[config.mk]
export PLATFORM = ihp-sg13g2
export DESIGN_NAME = hamming_ecc_writer_flat
export DESIGN_NICKNAME = d
export VERILOG_FILES = /design/src/rtl/hamming_ecc_writer_pkg.sv /design/src/rtl/hamming_ecc_writer_if.sv /design/src/rtl/hamming_ecc_writer_parity_gen.sv /design/src/rtl/hamming_ecc_writer.sv /design/src/flat_wrapper.sv
export SDC_FILE = /design/constraint.sdc
export NUM_CORES = 1
export LEC_CHECK = 0
export BUFFER_PORTS_ARGS = -buffer_cell sg13g2_buf_2
export CAP_MARGIN = 20
export CORE_UTILIZATION = 55
export DETAILED_ROUTE_END_ITERATION = 7
export PLACE_DENSITY = 0.8
export SLEW_MARGIN = 20
export SYNTH_ARGS = -nofsm -noshare
export SYNTH_HDL_FRONTEND = slang
export SYNTH_SLANG_ARGS = --single-unit
[constraint.sdc]
create_clock -name clk -period 3 [get_ports clk]
set_input_delay 0.3 -clock clk [delete_from_list [all_inputs] [get_ports clk]]
set_output_delay 0.3 -clock clk [all_outputs]
set_load 0.005 [all_outputs]
[src/rtl/hamming_ecc_writer_pkg.sv]
// Shared definitions for the Hamming (12,8) write-side encoder.
// Codeword index i holds Hamming position i+1; parity sits at the power-of-two positions.
// Optional feature macro used elsewhere in this slice: HAMMING_ERR_INJECT_EN.
package hamming_pkg;

  localparam int DATA_W = 8;
  localparam int CODE_W = 12;
  localparam int PAR_W  = 4;

  // Codeword index of each parity bit (Hamming positions 1, 2, 4, 8)
  localparam int PAR_IDX [PAR_W] = '{0, 1, 3, 7};

  // Codeword index receiving each data bit d0..d7
  localparam int DATA_IDX [DATA_W] = '{2, 4, 5, 6, 8, 9, 10, 11};

  typedef logic [CODE_W-1:0] code_t;

  typedef enum logic [1:0] {
    EMPTY = 2'd0,
    ONE   = 2'd1,
    TWO   = 2'd2
  } skid_state_e;

endpackage

[src/rtl/hamming_ecc_writer_if.sv]
// Write-request and memory-side handshake bundle for hamming_ecc_writer.
// master = the surrounding system (requester plus memory port), slave = the encoder.
interface hamming_ecc_writer_if
  import hamming_pkg::*;
#(
  parameter int ADDR_W = 4
);

  logic              in_valid;
  logic              in_ready;
  logic [ADDR_W-1:0] in_addr;
  logic [DATA_W-1:0] in_data;
  logic              out_valid;
  logic              out_ready;
  logic [ADDR_W-1:0] out_addr;
  code_t             out_code;

  modport master (
    output in_valid, in_addr, in_data, out_ready,
    input  in_ready, out_valid, out_addr, out_code
  );

  modport slave (
    input  in_valid, in_addr, in_data, out_ready,
    output in_ready, out_valid, out_addr, out_code
  );

endinterface

[src/rtl/hamming_ecc_writer_parity_gen.sv]
// Combinational Hamming (12,8) SEC encoder: scatters the data byte into its
// codeword positions, then forms each even-parity bit over the positions
// whose (index+1) has that parity bit's weight set.
module hamming_parity_gen
  import hamming_pkg::*;
(
  input  logic [DATA_W-1:0] data,
  output code_t             code
);

  code_t placed;
  logic  par;

  // Place data bits, then derive the four parity bits from the placed word
  always_comb begin
    placed = '0;
    par    = 1'b0;
    for (int d = 0; d < DATA_W; d++) begin
      placed[DATA_IDX[d]] = data[d];
    end
    code = placed;
    for (int k = 0; k < PAR_W; k++) begin
      par = 1'b0;
      for (int j = 0; j < CODE_W; j++) begin
        if (((j + 1) & (1 << k)) != 0) begin
          par = par ^ placed[j];
        end
      end
      code[PAR_IDX[k]] = par;
    end
  end

endmodule

[src/rtl/hamming_ecc_writer.sv]
// Write-side Hamming (12,8) encoder stage with a 2-entry skid buffer.
// Accepted words are encoded and presented one cycle later; in_ready is
// registered so there is no combinational path from out_ready to in_ready.
// Optional macro HAMMING_ERR_INJECT_EN adds a one-shot single-bit error injector.
module hamming_ecc_writer
  import hamming_pkg::*;
#(
  parameter int ADDR_W = 4,
  parameter int CNT_W  = 16
)
(
  input  logic                clk,
  input  logic                rst,
  hamming_ecc_writer_if.slave bus,
`ifdef HAMMING_ERR_INJECT_EN
  input  logic                inj_arm,
  input  logic [3:0]          inj_pos,
`endif
  output logic [CNT_W-1:0]    enc_count
);

  skid_state_e       state_q, state_d;
  logic              in_ready_q, in_ready_d;
  logic              out_valid_q, out_valid_d;
  logic [ADDR_W-1:0] out_addr_q, out_addr_d;
  logic [ADDR_W-1:0] skid_addr_q, skid_addr_d;
  code_t             out_code_q, out_code_d;
  code_t             skid_code_q, skid_code_d;
  logic [CNT_W-1:0]  count_q, count_d;
  code_t             raw_code;
  code_t             flip_mask;
  code_t             new_code;
  logic              accept;

  assign accept = bus.in_valid & in_ready_q;

  hamming_parity_gen u_parity_gen (
    .data (bus.in_data),
    .code (raw_code)
  );

`ifdef HAMMING_ERR_INJECT_EN
  logic       armed_q, armed_d;
  logic [3:0] pos_q, pos_d;

  // Arm on the first inj_arm while idle; the next accepted word consumes the arm
  always_comb begin
    armed_d   = armed_q;
    pos_d     = pos_q;
    flip_mask = '0;
    for (int i = 0; i < CODE_W; i++) begin
      flip_mask[i] = armed_q && (int'(pos_q) == i);
    end
    if (!armed_q && inj_arm) begin
      armed_d = 1'b1;
      pos_d   = inj_pos;
    end else if (armed_q && accept) begin
      armed_d = 1'b0;
    end
  end

  // Injector state register
  always_ff @(posedge clk) begin
    if (rst) begin
      armed_q <= 1'b0;
      pos_q   <= '0;
    end else begin
      armed_q <= armed_d;
      pos_q   <= pos_d;
    end
  end
`else
  assign flip_mask = '0;
`endif

  assign new_code = raw_code ^ flip_mask;

  // Skid-buffer next state: output register first, overflow into the skid slot
  always_comb begin
    state_d     = state_q;
    out_addr_d  = out_addr_q;
    out_code_d  = out_code_q;
    skid_addr_d = skid_addr_q;
    skid_code_d = skid_code_q;
    count_d     = count_q;

    if (accept && (count_q != {CNT_W{1'b1}})) begin
      count_d = count_q + 1'b1;
    end

    unique case (state_q)
      EMPTY: begin
        if (accept) begin
          out_addr_d = bus.in_addr;
          out_code_d = new_code;
          state_d    = ONE;
        end
      end
      ONE: begin
        if (accept && bus.out_ready) begin
          out_addr_d = bus.in_addr;
          out_code_d = new_code;
        end else if (accept) begin
          skid_addr_d = bus.in_addr;
          skid_code_d = new_code;
          state_d     = TWO;
        end else if (bus.out_ready) begin
          state_d = EMPTY;
        end
      end
      TWO: begin
        if (bus.out_ready) begin
          out_addr_d = skid_addr_q;
          out_code_d = skid_code_q;
          state_d    = ONE;
        end
      end
      default: state_d = EMPTY;
    endcase

    out_valid_d = (state_d != EMPTY);
    in_ready_d  = (state_d != TWO);
  end

  // Registered datapath, handshake flags and counter
  always_ff @(posedge clk) begin
    if (rst) begin
      state_q     <= EMPTY;
      in_ready_q  <= 1'b1;
      out_valid_q <= 1'b0;
      out_addr_q  <= '0;
      out_code_q  <= '0;
      skid_addr_q <= '0;
      skid_code_q <= '0;
      count_q     <= '0;
    end else begin
      state_q     <= state_d;
      in_ready_q  <= in_ready_d;
      out_valid_q <= out_valid_d;
      out_addr_q  <= out_addr_d;
      out_code_q  <= out_code_d;
      skid_addr_q <= skid_addr_d;
      skid_code_q <= skid_code_d;
      count_q     <= count_d;
    end
  end

  assign bus.in_ready  = in_ready_q;
  assign bus.out_valid = out_valid_q;
  assign bus.out_addr  = out_addr_q;
  assign bus.out_code  = out_code_q;
  assign enc_count     = count_q;

endmodule

[src/flat_wrapper.sv]
// flat-port wrapper written by rule: the top's interface ports become plain ports
module hamming_ecc_writer_flat import hamming_pkg::*;
#(
  parameter int ADDR_W = 4,
  parameter int CNT_W  = 16
)
  (clk, rst, enc_count, bus_in_valid, bus_in_addr, bus_in_data, bus_out_ready, bus_in_ready, bus_out_valid, bus_out_addr, bus_out_code);
  hamming_ecc_writer_if #(.ADDR_W(ADDR_W)) bus_i ();
  input  logic clk;
  input  logic rst;
  output logic [CNT_W-1:0] enc_count;
  input wire logic [$bits(bus_i.in_valid)-1:0] bus_in_valid;
  input wire logic [$bits(bus_i.in_addr)-1:0] bus_in_addr;
  input wire logic [$bits(bus_i.in_data)-1:0] bus_in_data;
  input wire logic [$bits(bus_i.out_ready)-1:0] bus_out_ready;
  output wire logic [$bits(bus_i.in_ready)-1:0] bus_in_ready;
  output wire logic [$bits(bus_i.out_valid)-1:0] bus_out_valid;
  output wire logic [$bits(bus_i.out_addr)-1:0] bus_out_addr;
  output wire logic [$bits(bus_i.out_code)-1:0] bus_out_code;
  assign bus_i.in_valid = bus_in_valid;
  assign bus_i.in_addr = bus_in_addr;
  assign bus_i.in_data = bus_in_data;
  assign bus_i.out_ready = bus_out_ready;
  assign bus_in_ready = bus_i.in_ready;
  assign bus_out_valid = bus_i.out_valid;
  assign bus_out_addr = bus_i.out_addr;
  assign bus_out_code = bus_i.out_code;
  hamming_ecc_writer #(.ADDR_W(ADDR_W), .CNT_W(CNT_W)) u_core (.clk(clk), .rst(rst), .bus(bus_i), .enc_count(enc_count));
endmodule
==> flow_metrics.tcl, run 1 <==
set metrics [dict create \
    die_area_um2 16790 \
    finClkSkew_ps 5.259 \
    synthCells 295 \
    rows 24 \
    area_growth_pct 19.69 \
    viasPerCell 5.815 \
    drive_gt1_share_pct 15.85 \
    placement.io_buffers 49 \
    final_nets 424 \
    hold_buffers 0 \
    gr-usage-all-layers_pct 7.717 \
    drv_fanout 0 \
    initial_utilization_pct 57.65 \
    max_slew_margin_pct 83.84 \
    p_per_area_nw_per_um2 234.6 \
    ys_seq_area_share_pct 51.77 \
    root_buffer "buf_4" \
    grt_pass1_wl_um 14490 \
    fin_crit_sh_pct 46.93 \
    synth_cell_types 31 \
    switchingPower_w 0.0002340 \
    antenna_left 0 \
    clock_sinks 52 \
    clock_latency_ps 230 \
    rsz0062_at_grt "no" \
    tightest_slew_ps 405.3 \
    rr_worst_depth 4 \
    critPathCapture "u_core.enc_count[4]" \
    hpwl_um 7439 \
    cp_slowest_cell "nand4_1" \
    drc 0 \
    cts_buffers 9 \
    required_ps 3110 \
    wl_per_cell_um 22.32 \
    pwr-share-seq_pct 71.7 \
    report.final.slew_viol_count 0 \
    final_cell_mix "dfrbpq_1 (52), tiehi (52), buf_2 (49)" \
    peakVddDrop_uv 5486 \
    io_pins 50 \
    setup_viol 0 \
    fin_crit_ps 1408 \
    max_cap_viol_count 0 \
    critPathBufInv 0 \
    grt_max_degree 9 \
    drt-initial-drc-count 144 \
    dr_total_vias 2384 \
    cts_tree "done" \
    antenna_found_initial 0 \
    avgSynthCellArea_um2 16.68 \
    grt-ovfl-total 0 \
    switching_share_pct 16.93 \
    clkTransAtPathRegs_ps 50 \
    timing.fmax_mhz 710.2 \
    pwr-share-comb_pct 9.7 \
    cts_setup_buffers 0 \
    hold_class "in2reg" \
    worst_setup_path_end_kind "register" \
    grt_pass1_vias 2347 \
    tns_ps 0 \
    yosysWarnings 1 \
    worstReg2RegStart "u_core.enc_count[1]" \
    intPower_w 0.001148 \
    synthFlopType "dfrbpq_1" \
    leakagePower_nw 190.4 \
    reg2reg_to "u_core.enc_count[4]" \
    syn-cell-area_um2 4921 \
    place_congestion 0.4875 \
    hold_viol 0 \
    outcome "finished, final reports clean" \
    die_w_um 129.6 \
    path_cells "nand4_1 > nor4_2 > or3_2 > a21oi_1" \
    crit_type "reg2reg" \
    clock_path_buffers 2 \
    die_h_um 129.6 \
    n_antenna_cell 0 \
    crit_start "u_core.enc_count[1]" \
    first_pass_iters 4 \
    timing.hold.ws_ps 244.0 \
    arrival_ps 1520 \
    cpLargestDelayFamily "simple AND/OR/NAND/NOR gates" \
    fillers 429 \
    ys_seq_elements 52 \
    cts_htree_levels 3 \
    cp_slowest_stage_delay_ps 390 \
    clkPwrFrac_pct 18.6 \
    cp.depth 4 \
    core_um2 8535 \
    rrSetupSlack_ps 1590 \
    crit_path_start_kind "register" \
    path_max_fanout 7 \
    taps 0 \
    wl_um 9150 \
    cts_resized 0 \
]
metrics by stage:
step	total power, W	std cells	worst slack, ps	instance area (um2)	utilization [%]
after global routing	0.001431	410	1429	5890	69.01
after floorplan	0.001081	346	1904	5291	-
after global placement	0.001132	397	1644	5737	67.22
after CTS	0.001390	410	1585	5890	69.01
after detailed placement	0.001136	397	1591	5737	67.22
final	0.001382	410	1592	5890	69.01
cell usage after synthesis, drive strengths merged, types with 7 or more instances:
| cell | number | area (um2) |
|---|---|---|
| dfrbpq | 52 | 2547 |
| a21oi | 25 | 226.8 |
| and2 | 14 | 127.0 |
| nor3 | 31 | 281.2 |
| nand4 | 11 | 119.8 |
| nand2 | 31 | 225.0 |
| nor2b | 7 | 67.13 |
| xnor2 | 8 | 116.1 |
| nand3 | 9 | 81.65 |
| o21ai | 16 | 145.2 |
| nor2 | 20 | 148.8 |
| a221oi | 14 | 203.2 |
| buf | 18 | 143.3 |
routing by layer:
metal	wire length (um)	GRT usage, %
Metal5	0	0
Metal4	254	0
Metal3	4172	12.74
Metal2	4723	18.82
power by group through the flow:
stage | sequential, W | combinational, W | clock (W)
global placement | 0.00100 | 0.000130 | 0
finish | 0.000990 | 0.000134 | 0.000257
global route | 0.000992 | 0.000151 | 0.000289
detailed placement | 0.00100 | 0.000133 | 0
CTS | 0.000990 | 0.000134 | 0.000265
floorplan | 0.00100 | 0.0000815 | 0
kinds of logic (layout without fill, tap and decap cells):
group / Yosys count / in the layout / synth area share (%)
buffers and inverters: 23 / 87 / 3.466
AO/OA/AOI/OAI: 59 / 59 / 12.72
other: 1 / 52 / 0.1475
XOR/XNOR: 12 / 12 / 3.540
AND/OR/NAND/NOR: 144 / 144 / 26.88
flip-flops: 52 / 52 / 51.77
multiplexers: 4 / 4 / 1.475
cell type report:
type                       count  area (um2)  share of cell area, %
clock buffer                   9       130.6                  2.218
clock inverter                 4       21.77                 0.3697
inverter                       5       27.22                 0.4621
multi-input combinational    219        2195                  37.28
sequential                    52        2547                  43.25
tie                           52       377.4                  6.408
timing repair buffer          69       589.7                  10.01
registers in the layout, indices dropped and copies added, names as in the netlist:
signal                count
u_core.bus.in_ready       1
u_core.bus.out_addr       4
u_core.bus.out_code      12
u_core.bus.out_valid      1
u_core.enc_count         16
u_core.skid_addr_q        4
u_core.skid_code_q       12
u_core.state_q            2
worst min path at each step:
stage / cells past startpoint / start / slack (ps) / to
3_5_place_dp: 2 / u_core.skid_addr_q[3] / 290 / u_core.skid_addr_q[3]
6_report: 2 / rst / 240 / u_core.skid_code_q[9]
3_3_place_gp: 2 / u_core.skid_addr_q[3] / 290 / u_core.skid_addr_q[3]
4_1_cts: 2 / rst / 230 / u_core.skid_addr_q[3]
5_1_grt: 2 / rst / 230 / u_core.skid_code_q[5]
2_1_floorplan: 2 / u_core.bus.out_code[3] / 280 / u_core.bus.out_code[3]
Power figures use the tool's default switching activity.
==> inputs of run 2 (changes only) <==
- clock period: 3 -> 1.3 ns (I/O delays scaled with it)
==> run 2 against run 1 <==
  * Final cell count increased by 3.2%
  * Total power is 130% higher
  * Core utilization grew 1.4 points
  * Highest routed layer unchanged
  * Fmax is 13% higher
  * Cell area grew 2.0%
  * Clock power up 140%
  * Clock-buffer cell count stayed put
  * Largest power group unchanged
  * Sequential share of layout area down 0.82 points
  * Via count rose by 1.9%
  * Largest cell class unchanged
  * Worst hold slack got worse by 170 ps
  * Combinational power is 140% higher
==> flow_metrics.tcl, run 2 (synthesis results as in run 1) <==
set metrics [dict create \
    layout_commonest_cell "buf_2" \
    drc 0 \
    outcome "finished, final reports clean" \
    grt-ovfl-total 0 \
    crit_path_start_kind "register" \
    rows 24 \
    die_area_um2 16790 \
    clock_path_buffers 2 \
    crit_type "reg2reg" \
    grt_max_degree 9 \
    area_growth_pct 22.09 \
    drv_fanout 0 \
    viasPerCell 5.745 \
    cts_tree "done" \
    io_pins 50 \
    worstReg2RegStart "u_core.enc_count[1]" \
    root_buffer "buf_4" \
    hpwl_um 7538 \
    finClkSkew_ps 6.725 \
    antenna_left 0 \
    grt_pass1_vias 2400 \
    taps 0 \
    die_w_um 129.6 \
    final_util_pct 70.39 \
    clock_latency_ps 240 \
    max_slew_margin_pct 89.20 \
    drt-initial-drc-count 130 \
    max_cap_viol_count 0 \
    grt_pass1_wl_um 14770 \
    hold_viol 0 \
    rsz0062_at_grt "no" \
    hold_class "in2reg" \
    clkTransAtPathRegs_ps 50 \
    worst_setup_path_end_kind "register" \
    wl_metal3_um 4472 \
    fillers 432 \
    placement.io_buffers 49 \
    path_max_fanout 7 \
    crit_start "u_core.enc_count[1]" \
    wl_um 9578 \
    antenna_found_initial 0 \
    core_um2 8535 \
    switching_share_pct 17.83 \
    initial_utilization_pct 57.65 \
    final_nets 437 \
    tightest_slew_ps 270.7 \
    n_antenna_cell 0 \
    drive_gt1_share_pct 17.02 \
    largest_register_ffs 16 \
    peakVddDrop_uv 6943 \
    fin_crit_ps 1242 \
    clkPwrFrac_pct 19.5 \
    place_congestion 0.4857 \
    gr-usage-all-layers_pct 8.028 \
    timing.fmax_mhz 805.2 \
    fin_crit_sh_pct 95.54 \
    switchingPower_w 0.0005759 \
    p_per_area_nw_per_um2 537.7 \
    arrival_ps 1370 \
    wl_per_cell_um 22.64 \
    leakagePower_nw 183.1 \
    required_ps 1430 \
    min-delay-start "bus_in_addr[0]" \
    final_cell_mix "buf_2 (53), tiehi (52), dfrbpq_1 (51)" \
    intPower_w 0.002654 \
    hold_buffers 0 \
    cts_buffers 9 \
    drt-metal2-wl_um 4948 \
    setup_viol 0 \
    die_h_um 129.6 \
    tns_ps 0 \
    highest_layer "Metal4" \
    first_pass_iters 4 \
    pwr-share-seq_pct 70.7 \
    cts_htree_levels 3 \
    pwr-share-comb_pct 9.9 \
    dr_total_vias 2430 \
    report.final.slew_viol_count 0 \
    clock_sinks 52 \
    wl_metal4_um 157 \
]
==> run 2: cell types whose count changed in the layout (fill, tap and decap cells not counted) <==
cell | before | now
buf_2 | 49 | 53
buf_4 | 9 | 11
dfrbpq_2 | 0 | 1
buf_1 | 20 | 27
dfrbpq_1 | 52 | 51
==> run 2: what timing repair did <==
action                                  4_1_cts  5_1_grt
resized for setup                             0        2
endpoints found under the setup margin        0        9
setup buffers                                 0        2
==> run 2: power by group through the flow <==
stage	logic [W]	clock network, W	registers, W
floorplan	0.000188	0	0.00231
global placement	0.000309	0	0.00231
detailed placement	0.000315	0	0.00231
CTS	0.000317	0.000638	0.00228
global route	0.000355	0.000699	0.00229
finish	0.000319	0.000628	0.00228
==> run 2: worst paths after layout <==
kind / to / slack, ps / depth (start not counted)
worst max-delay path: u_core.enc_count[12] / 60 / 5
worst min-delay path: u_core.skid_addr_q[0] / 70 / 3
worst max register to register: u_core.enc_count[12] / 60 / 5
worst min register to register: u_core.bus.out_code[7] / 300 / 2
==> run 2: metrics by stage <==
step                total power [W]  std cells  hold slack, ps  worst slack, ps  area (um2)
finish                     0.003230        423           73.31            58.01        6007
global route               0.003339        423           64.38            10.22        6007
CTS                        0.003237        421           70.17            43.77        5986
detailed placement         0.002628        408           293.6            57.69        5833
global placement           0.002620        408           290.4            112.6        5833
floorplan                  0.002495        346           235.8            209.4        5291
==> run 2: final cells by class <==
cell class                 instances  area, um2  area share, %
sequential                        52       2549          42.43
multi-input combinational        219       2195          36.54
timing repair buffer              82      705.8          11.75
tie                               52      377.4          6.282
clock buffer                       9      130.6          2.175
inverter                           5      27.22         0.4530
clock inverter                     4      21.77         0.3624
==> run 2: metal layers <==
metal	global-route usage [%]	up-vias
Metal5	0	-
Metal4	0	0
Metal3	13.79	43
Metal2	18.87	1090
Metal1	-	1297
==> run 2: worst max-delay path: stages, from the launching register on <==
cell	delay (ps)
dfrbpq_1	250
nand4_1	120
buf_1	160
nor4_1	230
and3_1	210
mux2_1	170
==> inputs of run 3 (changes only) <==
==> constraint.sdc (replaced) <==
create_clock -name clk -period 1.3 [get_ports clk]
set_input_delay 0.195 -clock clk [delete_from_list [all_inputs] [get_ports clk]]
set_output_delay 0.195 -clock clk [all_outputs]
set_load 0.005 [all_outputs]
==> run 3 against run 2 <==
  * Wire length is 1.4% lower
  * Via count is 0.41% lower
  * Clock power is 3.8% lower
  * Fmax is 2.5% higher
  * Setup slack better by 30 ps
  * Final cell count is 0.71% higher
  * Worst hold slack better by 69 ps
  * Sequential power hardly changed
  * Cell area is 0.27% higher
  * Critical endpoint is now u_core.enc_count[8]
==> flow_metrics.tcl, run 3 (synthesis results as in run 1) <==
set metrics [dict create \
    rsz0062_at_grt "yes" \
    antenna_left 0 \
    fin_crit_sh_pct 93.20 \
    clkPwrFrac_pct 18.9 \
    wl_per_cell_um 22.18 \
    tightest_slew_ps 269.8 \
    timing.hold.ws_ps 142.0 \
    clock_latency_ps 230 \
    final_nets 440 \
    final_cell_mix "dfrbpq_1 (52), tiehi (52), buf_2 (51)" \
    cts_tree "done" \
    timing.fmax_mhz 825.3 \
    drt-initial-drc-count 124 \
    cts_htree_levels 3 \
    area_growth_pct 22.42 \
    n_antenna_cell 0 \
    outcome "finished, final reports clean" \
    die_h_um 129.6 \
    core_um2 8535 \
    path_cells "nand4_1 > buf_1 > or3_1 > nor2_1 > mux2_1" \
    max_cap_viol_count 0 \
    fillers 428 \
    multiInputGateArea_um2 2195 \
    hold_viol 0 \
    drive_gt1_share_pct 16.20 \
    hold_buffers 0 \
    max_slew_margin_pct 89.24 \
    cp_slowest_cell "dfrbpq_1" \
    die_w_um 129.6 \
    total_power_w 0.003207 \
    hpwl_um 7486 \
    viasPerCell 5.681 \
    peakVddDrop_uv 4393 \
    intPower_w 0.002656 \
    initial_utilization_pct 57.65 \
    dr_total_vias 2420 \
    taps 0 \
    gr-usage-all-layers_pct 8.164 \
    crit_path_start_kind "register" \
    switching_share_pct 17.16 \
    finClkSkew_ps 9.728 \
    grt_pass1_wl_um 15190 \
    switchingPower_w 0.0005504 \
    grt_max_degree 9 \
    arrival_ps 1330 \
    rrSetupSlack_ps 90 \
    largest_register_ffs 16 \
    antenna_found_initial 0 \
    root_buffer "buf_4" \
    seqCellArea_um2 2547 \
    p_per_area_nw_per_um2 532.3 \
    hold_class "in2reg" \
    clock_path_buffers 2 \
    grt_pass1_vias 2452 \
    fin_crit_ps 1212 \
    cp_slowest_stage_delay_ps 240 \
    cts_buffers 9 \
    setup_viol 0 \
    rows 24 \
    placement.io_buffers 49 \
    drc 0 \
    clock_sinks 52 \
    pwr-share-seq_pct 71.2 \
    crit_type "reg2reg" \
    wl_um 9448 \
    report.final.slew_viol_count 0 \
    post-place-cells 412 \
    die_area_um2 16790 \
    worst_setup_path_end_kind "register" \
    pwr-share-comb_pct 10.0 \
    final_cells 426 \
    io_pins 50 \
    path_max_fanout 7 \
    post-place-ws_ps 111.8 \
    clkTransAtPathRegs_ps 50 \
    first_pass_iters 4 \
    setup_slack_ps 88.37 \
    required_ps 1420 \
    leakagePower_nw 178.8 \
    place_congestion 0.4872 \
    grt-ovfl-total 0 \
    drv_fanout 0 \
]
## run 3: area by class of cell
class	instances	share of cell area (%)
flip-flops and latches	52	42.29
inverters	5	0.4518
tie cells	52	6.265
clock buffers	9	2.169
clock inverters	4	0.3614
repair buffers	85	12.02
multi-input cells	219	36.45
## run 3: routing by layer
| layer | vias up | global-route usage (%) | wire [um] |
|---|---|---|---|
| Metal2 | 1095 | 20.47 | 5096 |
| Metal5 | - | 0 | 0 |
| Metal3 | 22 | 13.04 | 4236 |
| Metal4 | 0 | 0 | 115 |
| Metal1 | 1303 | - | - |
## run 3: worst paths after layout
| path | cells past startpoint | from | end |
|---|---|---|---|
| worst min register to register | 2 | u_core.bus.out_code[7] | u_core.bus.out_code[7] |
| worst min-delay path | 3 | bus_in_addr[3] | u_core.skid_addr_q[3] |
| worst max register to register | 5 | u_core.enc_count[3] | u_core.enc_count[8] |
| worst max-delay path | 5 | u_core.enc_count[3] | u_core.enc_count[8] |
## run 3: stage by stage
step,cell area (um2),setup TNS (ps),util (%)
after floorplan,5291,0,-
after global placement,5857,0,68.62
after detailed placement,5857,0,68.62
after CTS,6009,0,70.41
after global routing,6024,-10.12,70.58
final,6024,0,70.58
## run 3: critical path, delay by kind of cell (launching register included)
kind                   cells  cell delay, ps
muxes                      1             200
buffers and inverters      1             150
and+or+nand+nor            3             510
DFF                        1             240
## run 3: what timing repair did
action / in CTS / in global routing
resized for setup: 0 / 0
endpoints found under the setup margin: 0 / 15
setup buffers: 0 / 1
endpoints found under the hold margin: 0 / 0
## run 3: power groups by stage
| stage | clock network [W] | registers [W] | logic (W) |
|---|---|---|---|
| 6_report | 0.000604 | 0.00228 | 0.000320 |
| 5_1_grt | 0.000680 | 0.00229 | 0.000361 |
| 4_1_cts | 0.000617 | 0.00228 | 0.000316 |
| 3_5_place_dp | 0 | 0.00231 | 0.000314 |
| 3_3_place_gp | 0 | 0.00231 | 0.000308 |
| 2_1_floorplan | 0 | 0.00231 | 0.000188 |
